## config.mk

```make
export PLATFORM = asap7
export DESIGN_NAME = parabola_shift_ctrl
export DESIGN_NICKNAME = d
export VERILOG_FILES = /design/src/rtl/parabola_pkg.sv /design/src/rtl/parabola_shift_ctrl_burst.sv /design/src/rtl/parabola_shift_ctrl.sv
export SDC_FILE = /design/constraint.sdc
export NUM_CORES = 1
export LEC_CHECK = 0
export BUFFER_PORTS_ARGS = -buffer_cell BUFx2_ASAP7_75t_R
export CAP_MARGIN = 20
export CORE_MARGIN = 1.5
export CORE_UTILIZATION = 45
export CORNER = TC
export CTS_BUF_LIST = BUFx8_ASAP7_75t_R
export DETAILED_ROUTE_END_ITERATION = 10
export PLACE_DENSITY = 0.65
export SYNTH_ARGS = -nofsm -noshare
export SYNTH_HDL_FRONTEND = slang
export SYNTH_SLANG_ARGS = --single-unit
```

## constraint.sdc

```tcl
# times in ps, capacitances in fF
create_clock -name pixel_clk -period 700 [get_ports pixel_clk]
set_clock_uncertainty 15 [all_clocks]
set_input_delay 175 -clock pixel_clk [delete_from_list [all_inputs] [get_ports pixel_clk]]
set_output_delay 175 -clock pixel_clk [all_outputs]
set_load 0.5 [all_outputs]
```

## src/rtl/parabola_pkg.sv

```systemverilog
// Shared constants for the parabola shift controller:
// UART command bytes, controller state enum, default width.
package parabola_pkg;

  localparam int H_ACTIVE_DEF = 800;

  localparam logic [7:0] CMD_START = 8'h53;
  localparam logic [7:0] CMD_PAUSE = 8'h50;
  localparam logic [7:0] CMD_STEP  = 8'h31;
  localparam logic [7:0] CMD_FAST  = 8'h2B;
  localparam logic [7:0] CMD_SLOW  = 8'h2D;
  localparam logic [7:0] CMD_REV   = 8'h52;
  localparam logic [7:0] CMD_CLR   = 8'h43;

  typedef enum logic [1:0] {
    IDLE,
    RUN,
    BURST
  } state_t;

endpackage

```

## src/rtl/parabola_shift_ctrl_burst.sv

```systemverilog
// shift_burst_gen: BURST_LEN one-cycle pulses, each followed by GAP idle cycles.
// Ports: clk, rst_n, start (begin burst), en_shift (raw pulse), done (last gap cycle).
module shift_burst_gen #(
  parameter int BURST_LEN = 4,
  parameter int GAP       = 1
) (
  input  logic clk,
  input  logic rst_n,
  input  logic start,
  output logic en_shift,
  output logic done
);

  localparam int CW = $clog2(BURST_LEN + 1);
  localparam int PW = $clog2(GAP + 1);

  logic          active;
  logic [PW-1:0] ph;
  logic [CW-1:0] cnt;
  logic          last_ph;
  logic          last_pulse;

  assign last_ph    = (ph == PW'(GAP));
  assign last_pulse = (cnt == CW'(BURST_LEN - 1));
  assign en_shift   = active && (ph == '0);
  assign done       = active && last_ph && last_pulse;

  always_ff @(posedge clk or negedge rst_n) begin
    if (!rst_n) begin
      active <= 1'b0;
      ph     <= '0;
      cnt    <= '0;
    end else if (start) begin
      active <= 1'b1;
      ph     <= '0;
      cnt    <= '0;
    end else if (active) begin
      if (last_ph) begin
        ph  <= '0;
        cnt <= cnt + CW'(1);
        if (last_pulse)
          active <= 1'b0;
      end else begin
        ph <= ph + PW'(1);
      end
    end
  end

endmodule

```

## src/rtl/parabola_shift_ctrl.sv

```systemverilog
// Horizontal-shift sequencer: UART commands in, frame-synced en_shift bursts out.
// Ports: pixel_clk, rst_n, frame_start, cmd_valid/data/ready, en_shift, shift_dir,
// shift_pos, rate, running. Macro POS_WRAP_EN: wrap shift_pos instead of saturating.
module parabola_shift_ctrl
  import parabola_pkg::*;
#(
  parameter int H_ACTIVE  = H_ACTIVE_DEF,
  parameter int DIV_W     = 6,
  parameter int RATE_RST  = 4,
  parameter int BURST_LEN = 4,
  parameter int GAP       = 1
) (
  input  logic                        pixel_clk,
  input  logic                        rst_n,
  input  logic                        frame_start,
  input  logic                        cmd_valid,
  input  logic [7:0]                  cmd_data,
  output logic                        cmd_ready,
  output logic                        en_shift,
  output logic                        shift_dir,
  output logic [$clog2(H_ACTIVE)-1:0] shift_pos,
  output logic [DIV_W-1:0]            rate,
  output logic                        running
);

  localparam int POS_W = $clog2(H_ACTIVE);
  localparam logic [POS_W-1:0] POS_MAX = POS_W'(H_ACTIVE - 1);

  state_t             state, state_n;
  state_t             saved, saved_n;
  logic [DIV_W-1:0]   fcnt, fcnt_n;
  logic [DIV_W-1:0]   rate_n;
  logic               dir_n;
  logic [POS_W-1:0]   pos_n;
  logic               armed, armed_n;
  logic               hit, hit_n;

  logic               accept;
  logic               cmd_sp;
  logic               trig;
  logic               pulse;
  logic               done;
  logic               at_edge;
  logic               blocked;
  logic [POS_W-1:0]   pos_step;

  assign cmd_ready = (state != BURST);
  assign accept    = cmd_valid && cmd_ready;
  // start/pause override a coincident triggering frame_start
  assign cmd_sp    = accept &&
                     (cmd_data == CMD_START || cmd_data == CMD_PAUSE);

  assign at_edge = shift_dir ? (shift_pos == '0)
                             : (shift_pos == POS_MAX);
  assign pos_step = shift_dir
    ? ((shift_pos == '0) ? POS_MAX : shift_pos - POS_W'(1))
    : ((shift_pos == POS_MAX) ? '0 : shift_pos + POS_W'(1));

`ifdef POS_WRAP_EN
  assign blocked = 1'b0;
`else
  assign blocked = at_edge;
`endif

  assign en_shift = pulse && !blocked;
  assign running  = (state == RUN) ||
                    (state == BURST && saved == RUN);

  shift_burst_gen #(
    .BURST_LEN(BURST_LEN),
    .GAP      (GAP)
  ) u_burst (
    .clk     (pixel_clk),
    .rst_n   (rst_n),
    .start   (trig),
    .en_shift(pulse),
    .done    (done)
  );

  always_ff @(posedge pixel_clk or negedge rst_n) begin
    if (!rst_n) begin
      state     <= IDLE;
      saved     <= IDLE;
      fcnt      <= '0;
      rate      <= DIV_W'(RATE_RST);
      shift_dir <= 1'b0;
      shift_pos <= '0;
      armed     <= 1'b0;
      hit       <= 1'b0;
    end else begin
      state     <= state_n;
      saved     <= saved_n;
      fcnt      <= fcnt_n;
      rate      <= rate_n;
      shift_dir <= dir_n;
      shift_pos <= pos_n;
      armed     <= armed_n;
      hit       <= hit_n;
    end
  end

  always_comb begin
    state_n = state;
    saved_n = saved;
    fcnt_n  = fcnt;
    rate_n  = rate;
    dir_n   = shift_dir;
    pos_n   = shift_pos;
    armed_n = armed;
    hit_n   = hit;
    trig    = 1'b0;

    if (accept) begin
      unique case (1'b1)
        cmd_data == CMD_START: begin
          state_n = RUN;
          fcnt_n  = '0;
          armed_n = 1'b0;
        end
        cmd_data == CMD_PAUSE: begin
          state_n = IDLE;
          armed_n = 1'b0;
        end
        cmd_data == CMD_STEP: begin
          if (state == IDLE)
            armed_n = 1'b1;
        end
        cmd_data == CMD_FAST: begin
          if (rate > DIV_W'(1))
            rate_n = rate - DIV_W'(1);
        end
        cmd_data == CMD_SLOW: begin
          if (rate != {DIV_W{1'b1}})
            rate_n = rate + DIV_W'(1);
        end
        cmd_data == CMD_REV: dir_n = ~shift_dir;
        cmd_data == CMD_CLR: pos_n = '0;
        default: ;
      endcase
    end

    unique case (state)
      IDLE: begin
        if (frame_start && armed && !cmd_sp) begin
          trig    = 1'b1;
          state_n = BURST;
          saved_n = IDLE;
          armed_n = 1'b0;
          hit_n   = 1'b0;
        end
      end
      RUN: begin
        if (frame_start && !cmd_sp) begin
          // >= so a rate lowered below the count still fires
          if (fcnt >= rate - DIV_W'(1)) begin
            trig    = 1'b1;
            fcnt_n  = '0;
            state_n = BURST;
            saved_n = RUN;
            hit_n   = 1'b0;
          end else begin
            fcnt_n = fcnt + DIV_W'(1);
          end
        end
      end
      BURST: begin
        if (en_shift)
          pos_n = pos_step;
        if (pulse && blocked)
          hit_n = 1'b1;
        if (done)
          state_n = hit ? IDLE : saved;
      end
      default: state_n = IDLE;
    endcase
  end

endmodule

```

* After elaboration in Yosys (flattened, before gate mapping)
Index checks and enable logic that the tools add are counted.
Cells by class: order comparisons 2, reduce and logical (&&, ||, !) cells 28, $add $sub $neg 7, eq/ne operators 20, bitwise gates (word level) 2, muxes and demuxes 52
Operators with widths (count):
- $mux W10 | 7
- $mux W6 | 7
- $eq A8 B7 Y1 const B | 4
- $eq A8 B6 Y1 const B | 3
- $mux W1 | 19
- $mux W2 | 9
- $add A6 B1 Y6 const B | 2
- $ne A2 B1 Y1 const B | 6
- $pmux W6 S2 | 1
- $logic_and A1 B1 Y1 | 11
- $add A10 B1 Y10 const B | 1
- $eq A10 B10 Y1 const B | 1
- $logic_not A10 Y1 | 1
- $sub A10 B1 Y10 const B | 1
- $mux W3 | 3
- $pmux W2 S2 | 2
- $reduce_and A4 Y1 | 2
- $reduce_bool A2 Y1 | 4
- $ge A6 B6 Y1 | 1
- $gt A6 B1 Y1 const B | 1
- $ne A6 B6 Y1 const B | 1
- $pmux W2 S3 | 1
- $sub A6 B1 Y6 const B | 1
- $reduce_and A5 Y1 | 1
- 15 further kinds | 21
Storage, ports and cells: register bits 34

* Logic depth before layout (Yosys ltp)
Gate-level depths: netlist of run 1.
word-level depth 9, mapped depth 9, gate-level depth less buffers 8

* By module
From an unflattened synthesis of run 1, not the netlist that was laid out.
Unflattened totals: cell total of the unflattened synthesis 312, area, all modules 39.760 µm²
Modules (own cells, without submodules):
- parabola_shift_ctrl | area an instance 36.304 µm², seq. area each 10.614 µm², instances 1, cells an instance 289
- shift_burst_gen | area an instance 3.455 µm², seq. area each 1.895 µm², instances 1, cells an instance 23

* Least setup slack after synthesis of run 1
No wires, ideal clock.
path type input -> register, start point input port cmd_data[0], end point register fcnt[4], data required time 676.5 ps, stages 7, setup slack 258.6 ps, arrival time 417.9 ps, library setup time 8.5 ps, cell sequence BUFx2 > XNOR2x2 > AND4x2 > NOR3x1 > BUFx2 > OA211x2 > OR4x1
Between the ends: word-level cells in the longest chain between the ends 7, elaborated cells on any way between the ends 10, those cells by class eq/ne: 2; mux: 4; reduce/logical: 4
RTL lines:
- start: declaration | RTL line parabola_shift_ctrl.sv:17 | input logic [7:0] cmd_data,
- $eq A8 B7 Y1, on equally long branches | RTL line parabola_shift_ctrl.sv:51, parabola_shift_ctrl.sv:115
- $logic_or A1 B1 Y1 | RTL line parabola_shift_ctrl.sv:51 | (cmd_data == CMD_START || cmd_data == CMD_PAUSE);
- $logic_and A1 B1 Y1 | RTL line parabola_shift_ctrl.sv:50 | assign cmd_sp = accept &&
- $logic_not A1 Y1 | RTL line parabola_shift_ctrl.sv:153 | if (frame_start && !cmd_sp) begin
- $logic_and A1 B1 Y1 | RTL line parabola_shift_ctrl.sv:153
- $mux W6 | RTL line parabola_shift_ctrl.sv:153
- $mux W6 * | RTL line parabola_shift_ctrl.sv:142 | unique case (state)
- named net fcnt_n[4] | RTL line parabola_shift_ctrl.sv:31 | logic [DIV_W-1:0] fcnt, fcnt_n;
- end signal: assignment | RTL line parabola_shift_ctrl.sv:93 | fcnt <= fcnt_n;
- end: declaration | RTL line parabola_shift_ctrl.sv:31
The timed path passes the listed nets; every way through them passes the cells marked *. A chain may end at the register's enable or synchronous reset.

* Worst setup path in the final report of run 1
start point register shift_pos[0], end point output port en_shift
Between the ends: word-level cells in the longest chain between the ends 4, elaborated cells on any way between the ends 5, those cells by class eq/ne: 1; mux: 1; reduce/logical: 3
RTL lines:
- start: declaration | RTL line parabola_shift_ctrl.sv:21 | output logic [$clog2(H_ACTIVE)-1:0] shift_pos,
- start signal: assignment | RTL line parabola_shift_ctrl.sv:96 | shift_pos <= pos_n;
- $eq A10 B10 Y1 or $logic_not A10 Y1 (tied branches) | RTL line parabola_shift_ctrl.sv:54, parabola_shift_ctrl.sv:53
- $mux W1 * | RTL line parabola_shift_ctrl.sv:53 | assign at_edge = shift_dir ? (shift_pos == '0)
- $logic_not A1 Y1 * | RTL line parabola_shift_ctrl.sv:65 | assign en_shift = pulse && !blocked;
- $logic_and A1 B1 Y1 * | RTL line parabola_shift_ctrl.sv:65
- end: declaration | RTL line parabola_shift_ctrl.sv:19 | output logic en_shift,
Every way passes the cells marked *; elsewhere a longest branch is shown, timed or not.

==> metrics.yaml, run 1 <==
run_status: "finished, final reports clean"
cts_tree: "built"
power.leakage_nw: 35.4
detailedPlacementHpwl_um: 605
grt_pass1_vias: 2757
worst_slew_margin_rel: 0.534
grt_overflow_total: 0
antenna_cells_inserted: 0
clock_sinks: 33
path_class: "reg2out"
detail_route.iter0.violations: 84
finalHoldWorstSlack_ps: 45.2
sequential_cell_area_um2: 12.5
ant_nets: 0
finish.cell_count_without_fillers: 440
finalNetCount: 383
m3_routing_resource_usage_after_global_routing: 0.125
synthTopCellsByArea: "DFFASRHQNx1, XNOR2x2, AO21x1"
timing.setup.tns_ps: 0
synth_comb_area_leader: "simple AND/OR/NAND/NOR gates"
cap_viol_max_count: 0
dr_total_vias: 3115
core_region_area_um2: 86.3
insertion_delay_ps: 48
finalHoldViolations: 0
synthXorXnorAreaFrac: 0.0762
detail_route.vias_per_cell: 7.08
critPathMaxFanout: 10
preCtsSetupSlack_ps: 211
start_util: 0.464
mappedNetlistArea_um2: 40.0
cts_root_buf: "BUFx8"
synth_top_cells_by_count: "INVx1, DFFASRHQNx1, AO21x1, AND3x1, NOR2x1"
wirelength_um: 803
synth-adder-area-share: 0
num_rows: 34
overall_die_area_um2: 154
ir_worst_vdd_uv: 1690
maximum_number_of_pins_on_one_net_before_global_route_repair: 34
port-buffer-count: 31
ctsHoldBuffers: 0
grt_setup_unrepaired: "false"
deepest_level_of_the_cts_h_tree: 2
worstSetupStartpointType: "flip-flop"
firstDrtPassIters: 4
async_flop_share: 1.00
flow.area_growth_from_synthesis_pct: 12.1
synth-compound-area-share: 0.200
finalMaxSlewViolations: 0
synth_ff_type: "DFFASRHQNx1"
min_path_type: "reg2reg"
io_pins: 32
route.detailed.drc: 0
ys_warn_count: 1
yosys.cell_count.top_type: "INVx1"
post_route_worst_setup_slack_ps: 170
total_power_density_per_cell_area_nw_per_um2: 5840
synth_largest_type_area_fraction: 0.313
basic_gate_share_of_the_synthesized_area_counting_and_or_nand_and_nor_cells: 0.319
netlist_instances: 319
setup.worst_path.end_class: "primary output"
max_clock_freq_ghz: 1.89
wl_per_cell_um: 1.83
n_fill_cell: 475
synth.ff_latch_count: 33
global_route.usage.m2: 0.159
worst_slew_pin_slew_ps: 149
cts-resized-gates: 0
yosysSeqAreaShare: 0.313
place_inst: 432
cts_max_path_buffers: 2
clk_transition_reported_paths_ps: 16
die_height_um: 12.4
top_usage_layer: "M2"
synth_top_area_cell: "DFFASRHQNx1"
first_pass_grt_wire_length_mm: 1.33
global_route.usage.total: 0.0658
gp_congestion: 0.551
layout_cell_share_with_drive_strength_beyond_1: 0.296
arrival_time_reported_for_the_critical_path_endpoint_ps: 340
required_time_reported_for_the_critical_path_endpoint_ps: 510
finalCoreUtilization: 0.520
post-route-period-util: 0.758
numCtsBuffers: 5
layout_min_cycle_time_ps: 530
synth.lib_cells_used.distinct: 38
grtUsagem4: 0.0210
post-cts-setup-buffers: 0
syn_avg_cell_area_um2: 0.125
die_width_um: 12.4
setup_viol: 0
multi_input_comb_area_um2: 23.8
[stage by stage]
stage	power, mW	cell area, um^2
5_1_grt	0.273	44.8
2_1_floorplan	0.203	41.4
3_3_place_gp	0.213	43.7
3_5_place_dp	0.214	43.7
4_1_cts	0.264	44.8
6_report	0.262	44.8
[final timing paths]
check	cells after the start	slack, ps	startpoint	to
worst max-delay path	5	170	shift_pos[0]	en_shift
worst min-delay path	1	45	hit	hit
worst min register to register	1	45	hit	hit
max in group asynchronous	1	470	rst_n	rate[2]
min in group asynchronous	1	137	rst_n	rate[0]
worst max register to register	7	293	state[0]	fcnt[5]
[layout make-up]
cell class	count	share of cell area
clock buffers	5	0.0195
inverters	38	0.0380
tie cells	33	0.0322
repair buffers	31	0.0504
clock inverters	3	0.00585
multi-input cells	229	0.531
flip-flops and latches	33	0.279
well taps	68	0.0442
[report_power, final]
group          total (mW)  switching, mW  internal, mW  leakage [nW]
logic               0.114         0.0511        0.0629          28.4
clock network      0.0495         0.0230        0.0265          1.50
registers          0.0984         0.0289        0.0695          5.57
total               0.262          0.103         0.159          35.4
[logic make-up after synthesis]
kind of cell	count (synthesis)
simple gates	137
buf+inv	56
flops	33
xor+xnor	19
compound gates	73
other cells	1
[metal layers]
metal / wire length [um] / share of wire
M2: 315 / 0.39
M3: 396 / 0.49
M4: 66 / 0.082
M5: 24 / 0.030
M6: 0 / 0
M7: 0 / 0
[critical path: stages (launching register included)]
cell         delay (ps)
DFFASRHQNx1          91
OR5x1                69
OR5x1                56
OA22x2               36
AND3x1               21
BUFx2                19
[registers in the layout, summed over array words and instances, names as in the netlist]
register / cells
armed: 1
fcnt: 6
hit: 1
rate: 6
saved: 1
shift_dir: 1
shift_pos: 10
state: 2
u_burst.active: 1
u_burst.cnt: 3
u_burst.last_ph: 1
[cell usage in the layout, fill, tap and decap left out, types with 10 or more instances in the layout]
cell type	n
AND2x2	17
AND3x1	24
AO21x1	27
BUFx2	31
DFFASRHQNx1	33
INVx1	35
NAND2x1	17
NOR2x1	24
OA21x2	10
OR3x1	20
TIEHIx1	33
XNOR2x2	17
No activity file was read; power rests on OpenSTA's default activity.
==> run 2: changes to the inputs <==
Settings changed: PLACE_DENSITY 0.65 to 0.68.
Clock period 700 ps to 460 ps, I/O delays scaled along.
==> run 2 against run 1 <==
Compared with the run above: sequential power up 43%; design area is 1.0% higher; power grew 52%; critical path depth unchanged; hold slack got worse by 2.5 ps; wire length decreased by 2.1%; cell count increased by 1.4%; non-clock buffer count grew 6; clock-buffer cell count did not move; critical endpoint unchanged; largest power group unchanged; clock power grew 44%.
==> metrics.yaml, run 2 (synthesis gave the netlist of run 1 again) <==
firstDrtPassIters: 2
layout_min_cycle_time_ps: 451
detail_route.iter0.violations: 66
overall_die_area_um2: 154
die_width_um: 12.4
insertion_delay_ps: 48
grt_pass1_vias: 2806
numCtsBuffers: 5
timing.setup.tns_ps: 0
worst_slew_pin_slew_ps: 150
core_region_area_um2: 86.3
required_time_reported_for_the_critical_path_endpoint_ps: 330
top_signal_layer_used: "M5"
setup.worst_path.end_class: "primary output"
port-buffer-count: 31
min_path_type: "reg2reg"
route.detailed.drc: 0
post-cts-setup-buffers: 0
grt_setup_unrepaired: "false"
ctsHoldBuffers: 0
clock_sinks: 33
m4WireLength_um: 48
clk_transition_reported_paths_ps: 15
ant_nets: 0
dr_total_vias: 3069
antenna_cells_inserted: 0
setup_viol: 0
deepest_level_of_the_cts_h_tree: 2
layout_cell_share_with_drive_strength_beyond_1: 0.307
global_route.usage.total: 0.0636
worstSetupStartpointType: "flip-flop"
cts_max_path_buffers: 2
critPathMaxFanout: 6
finalNetCount: 389
wirelength_um: 786
finalHoldWorstSlack_ps: 42.6
start_util: 0.464
largest_register_ffs: 10
gp_congestion: 0.565
m3_wirelength_um: 377
layout_common_cells: "INVx1, DFFASRHQNx1, TIEHIx1, BUFx2, AO21x1"
grt_overflow_total: 0
finalMaxSlewViolations: 0
die_height_um: 12.4
report.power.total_mw: 0.398
finalHoldViolations: 0
total_power_density_per_cell_area_nw_per_um2: 8790
detailedPlacementHpwl_um: 604
cap_viol_max_count: 0
cts_root_buf: "BUFx8"
max_clock_freq_ghz: 2.22
detail_route.vias_per_cell: 6.88
reg_top3: "shift_pos x10, fcnt x6, rate x6"
layout.cells.most_common: "INVx1"
power.leakage_nw: 36.3
run_status: "finished, final reports clean"
flow.area_growth_from_synthesis_pct: 13.3
largest-register: "shift_pos"
cts_tree: "built"
num_rows: 34
post-route-period-util: 0.981
maximum_number_of_pins_on_one_net_before_global_route_repair: 34
arrival_time_reported_for_the_critical_path_endpoint_ps: 321
worst_slew_margin_rel: 0.533
m2Wirelength_um: 329
first_pass_grt_wire_length_mm: 1.28
ir_worst_vdd_uv: 2750
io_pins: 32
path_class: "reg2out"
wl_per_cell_um: 1.76
cts-resized-gates: 0
==> run 2: cell types whose count changed in the layout (fill, tap and decap cells not counted), sizes merged <==
cell,previous run,this run
BUF,36,42
==> run 2: area by class of cell <==
cell class | count | area, um^2
Tie cell | 33 | 1.44
Timing Repair Buffer | 37 | 2.78
Tap cell | 68 | 1.98
Clock inverter | 3 | 0.204
Fill cell | 516 | 41.0
Multi-Input combinational cell | 229 | 23.8
Sequential cell | 33 | 12.5
Clock buffer | 5 | 0.875
Inverter | 38 | 1.71
==> run 2: worst paths after layout <==
kind | from | endpoint | slack, ps | depth (start not counted)
min | hit | hit | 43 | 1
min reg2reg | hit | hit | 43 | 1
max | shift_pos[2] | en_shift | 9 | 5
max reg2reg | state[0] | fcnt[5] | 82 | 8
min in group asynchronous | rst_n | rate[0] | 77 | 1
max in group asynchronous | rst_n | rate[2] | 290 | 1
==> run 2: per-stage QoR <==
step	cell area (um^2)	worst slack [ps]	utilization	cells
final	45.3	8.61	0.525	446
after global placement	44.2	59.9	0.513	438
after detailed placement	44.2	54.9	0.513	438
after CTS	45.3	10.0	0.525	446
after floorplan	41.4	78.6	-	351
after global routing	45.3	4.00	0.525	446
==> run 2: routing by layer <==
metal  GRT usage  up-vias
M1             -     1199
M2         0.150     1723
M3         0.124      123
M4        0.0155       24
M5        0.0210        0
M6             0        0
M7             0        -
==> run 2: worst max-delay path, stage by stage (launching register included) <==
cell and delay (ps):
DFFASRHQNx1 76, OR5x1 66, OR5x1 56, OA22x2 37, AND3x1 21, BUFx2 18
==> run 2: where the power goes <==
group	internal, mW	switching, mW
combinational	0.0995	0.0862
clock	0.0392	0.0320
sequential	0.106	0.0354
==> run 3: changes to the inputs <==
Settings changed: SETUP_SLACK_MARGIN set to 20.0.
==> run 3 against run 2 <==
Compared with the run above: sequential power about the same; clock power hardly changed; clock-buffer cell count is the same; critical path depth unchanged; core utilization increased by 0.30 points.
==> metrics.yaml, run 3 (synthesis gave the netlist of run 1 again) <==
critPathMaxFanout: 5
grt_overflow_total: 0
cts_root_buf: "BUFx8"
grt_pass1_vias: 2825
clk_transition_reported_paths_ps: 15
max_clock_freq_ghz: 2.31
power.leakage_nw: 36.7
m2Wirelength_um: 335
layout_min_cycle_time_ps: 433
flow.area_growth_from_synthesis_pct: 13.9
detail_route.vias_per_cell: 6.89
first_pass_grt_wire_length_mm: 1.29
power_frac_clock: 0.177
p_switching_mw: 0.155
internal_power_mw: 0.248
layout_common_cells: "INVx1, DFFASRHQNx1, TIEHIx1, BUFx2, AO21x1"
finish.cell_count_without_fillers: 449
deepest_level_of_the_cts_h_tree: 2
ctsHoldBuffers: 0
gp_congestion: 0.565
finalHoldWorstSlack_ps: 42.7
path_class: "reg2out"
port-buffer-count: 31
grt_setup_unrepaired: "false"
place_inst: 438
setup.worst_path.end_class: "primary output"
worst_slew_margin_rel: 0.535
start_util: 0.464
largest-register: "shift_pos"
finalMaxSlewViolations: 0
num_rows: 34
cap_viol_max_count: 0
p_sw_frac: 0.385
min_path_type: "reg2reg"
finalNetCount: 392
clock_sinks: 33
cts_tree: "built"
m4WireLength_um: 43
arrival_time_reported_for_the_critical_path_endpoint_ps: 303
top_signal_layer_used: "M5"
overall_die_area_um2: 154
worst_slew_pin_slew_ps: 149
firstDrtPassIters: 2
multi_input_comb_area_um2: 23.8
global_route.usage.total: 0.0639
maximum_number_of_pins_on_one_net_before_global_route_repair: 34
io_pins: 32
layout.cells.most_common: "INVx1"
die_width_um: 12.4
layout_cell_share_with_drive_strength_beyond_1: 0.312
core_region_area_um2: 86.3
detailedPlacementHpwl_um: 604
setup_viol: 0
required_time_reported_for_the_critical_path_endpoint_ps: 330
n_fill_cell: 518
sequentialPowerShare: 0.346
insertion_delay_ps: 47
route.detailed.drc: 0
reg_top3: "shift_pos x10, fcnt x6, rate x6"
total_power_density_per_cell_area_nw_per_um2: 8830
wl_per_cell_um: 1.77
detail_route.iter0.violations: 61
die_height_um: 12.4
cts-resized-gates: 0
cts_max_path_buffers: 2
sequential_cell_area_um2: 12.5
largest_register_ffs: 10
run_status: "finished, final reports clean"
antenna_cells_inserted: 0
numCtsBuffers: 5
m3_wirelength_um: 384
wirelength_um: 794
ir_worst_vdd_uv: 2760
power.combinational.fraction: 0.477
ant_nets: 0
finalHoldViolations: 0
timing.setup.tns_ps: 0
worstSetupStartpointType: "flip-flop"
post-route-period-util: 0.941
dr_total_vias: 3093
==> run 3: changes by cell type in the layout (fill, tap and decap cells not counted), sizes merged <==
cell,previous run,this run
BUF,42,45
==> run 3: repair_timing <==
item / in CTS / in global routing
gates cloned: 0 / 0
pin swaps: 1 / 0
setup buffers: 2 / 1
hold endpoints to repair: 0 / 0
endpoints found under the setup margin: 1 / 1
==> run 3: worst max-delay path: stages (launching register included) <==
cell	delay (ps)
DFFASRHQNx1	72
OR5x1	53
OR5x1	53
OA22x2	37
AND3x1	21
BUFx2	18
==> run 3: cell type report <==
type,count,area share
clock buffers,5,0.0192
clock inverters,3,0.00448
inverters,38,0.0374
multi-input cells,229,0.522
flip-flops and latches,33,0.275
well taps,68,0.0435
tie cells,33,0.0317
repair buffers,40,0.0669
==> run 3: power groups by stage <==
stage          clock network (mW)  logic (mW)  registers (mW)
2_1_floorplan                   0       0.181           0.128
4_1_cts                    0.0728       0.191           0.140
3_5_place_dp                    0       0.186           0.143
5_1_grt                    0.0754       0.203           0.142
3_3_place_gp                    0       0.185           0.142
6_report                   0.0712       0.192           0.139
==> run 3: metrics by stage <==
| stage | power, mW | util | setup slack [ps] | area [um^2] |
|---|---|---|---|---|
| 3_5_place_dp | 0.329 | 0.513 | 54.9 | 44.2 |
| 3_3_place_gp | 0.328 | 0.513 | 59.9 | 44.2 |
| 2_1_floorplan | 0.308 | - | 78.6 | 41.4 |
| 4_1_cts | 0.403 | 0.527 | 23.2 | 45.5 |
| 5_1_grt | 0.420 | 0.528 | 22.8 | 45.6 |
| 6_report | 0.403 | 0.528 | 27.1 | 45.6 |
==> run 3: layer usage <==
layer,global-route usage,vias up
M7,0,-
M6,0,0
M5,0.0210,0
M4,0.0155,24
M3,0.125,119
M2,0.150,1745
M1,-,1205
==> run 3: worst paths after layout <==
check                             startpoint        to  cells after the start  slack, ps
worst max-delay path            shift_pos[4]  en_shift                      5         27
worst min-delay path                     hit       hit                      1         43
worst max register to register      state[0]   fcnt[5]                      8         82
worst min register to register           hit       hit                      1         43
max in group asynchronous              rst_n   rate[2]                      1        290
min in group asynchronous              rst_n   rate[0]                      1         77
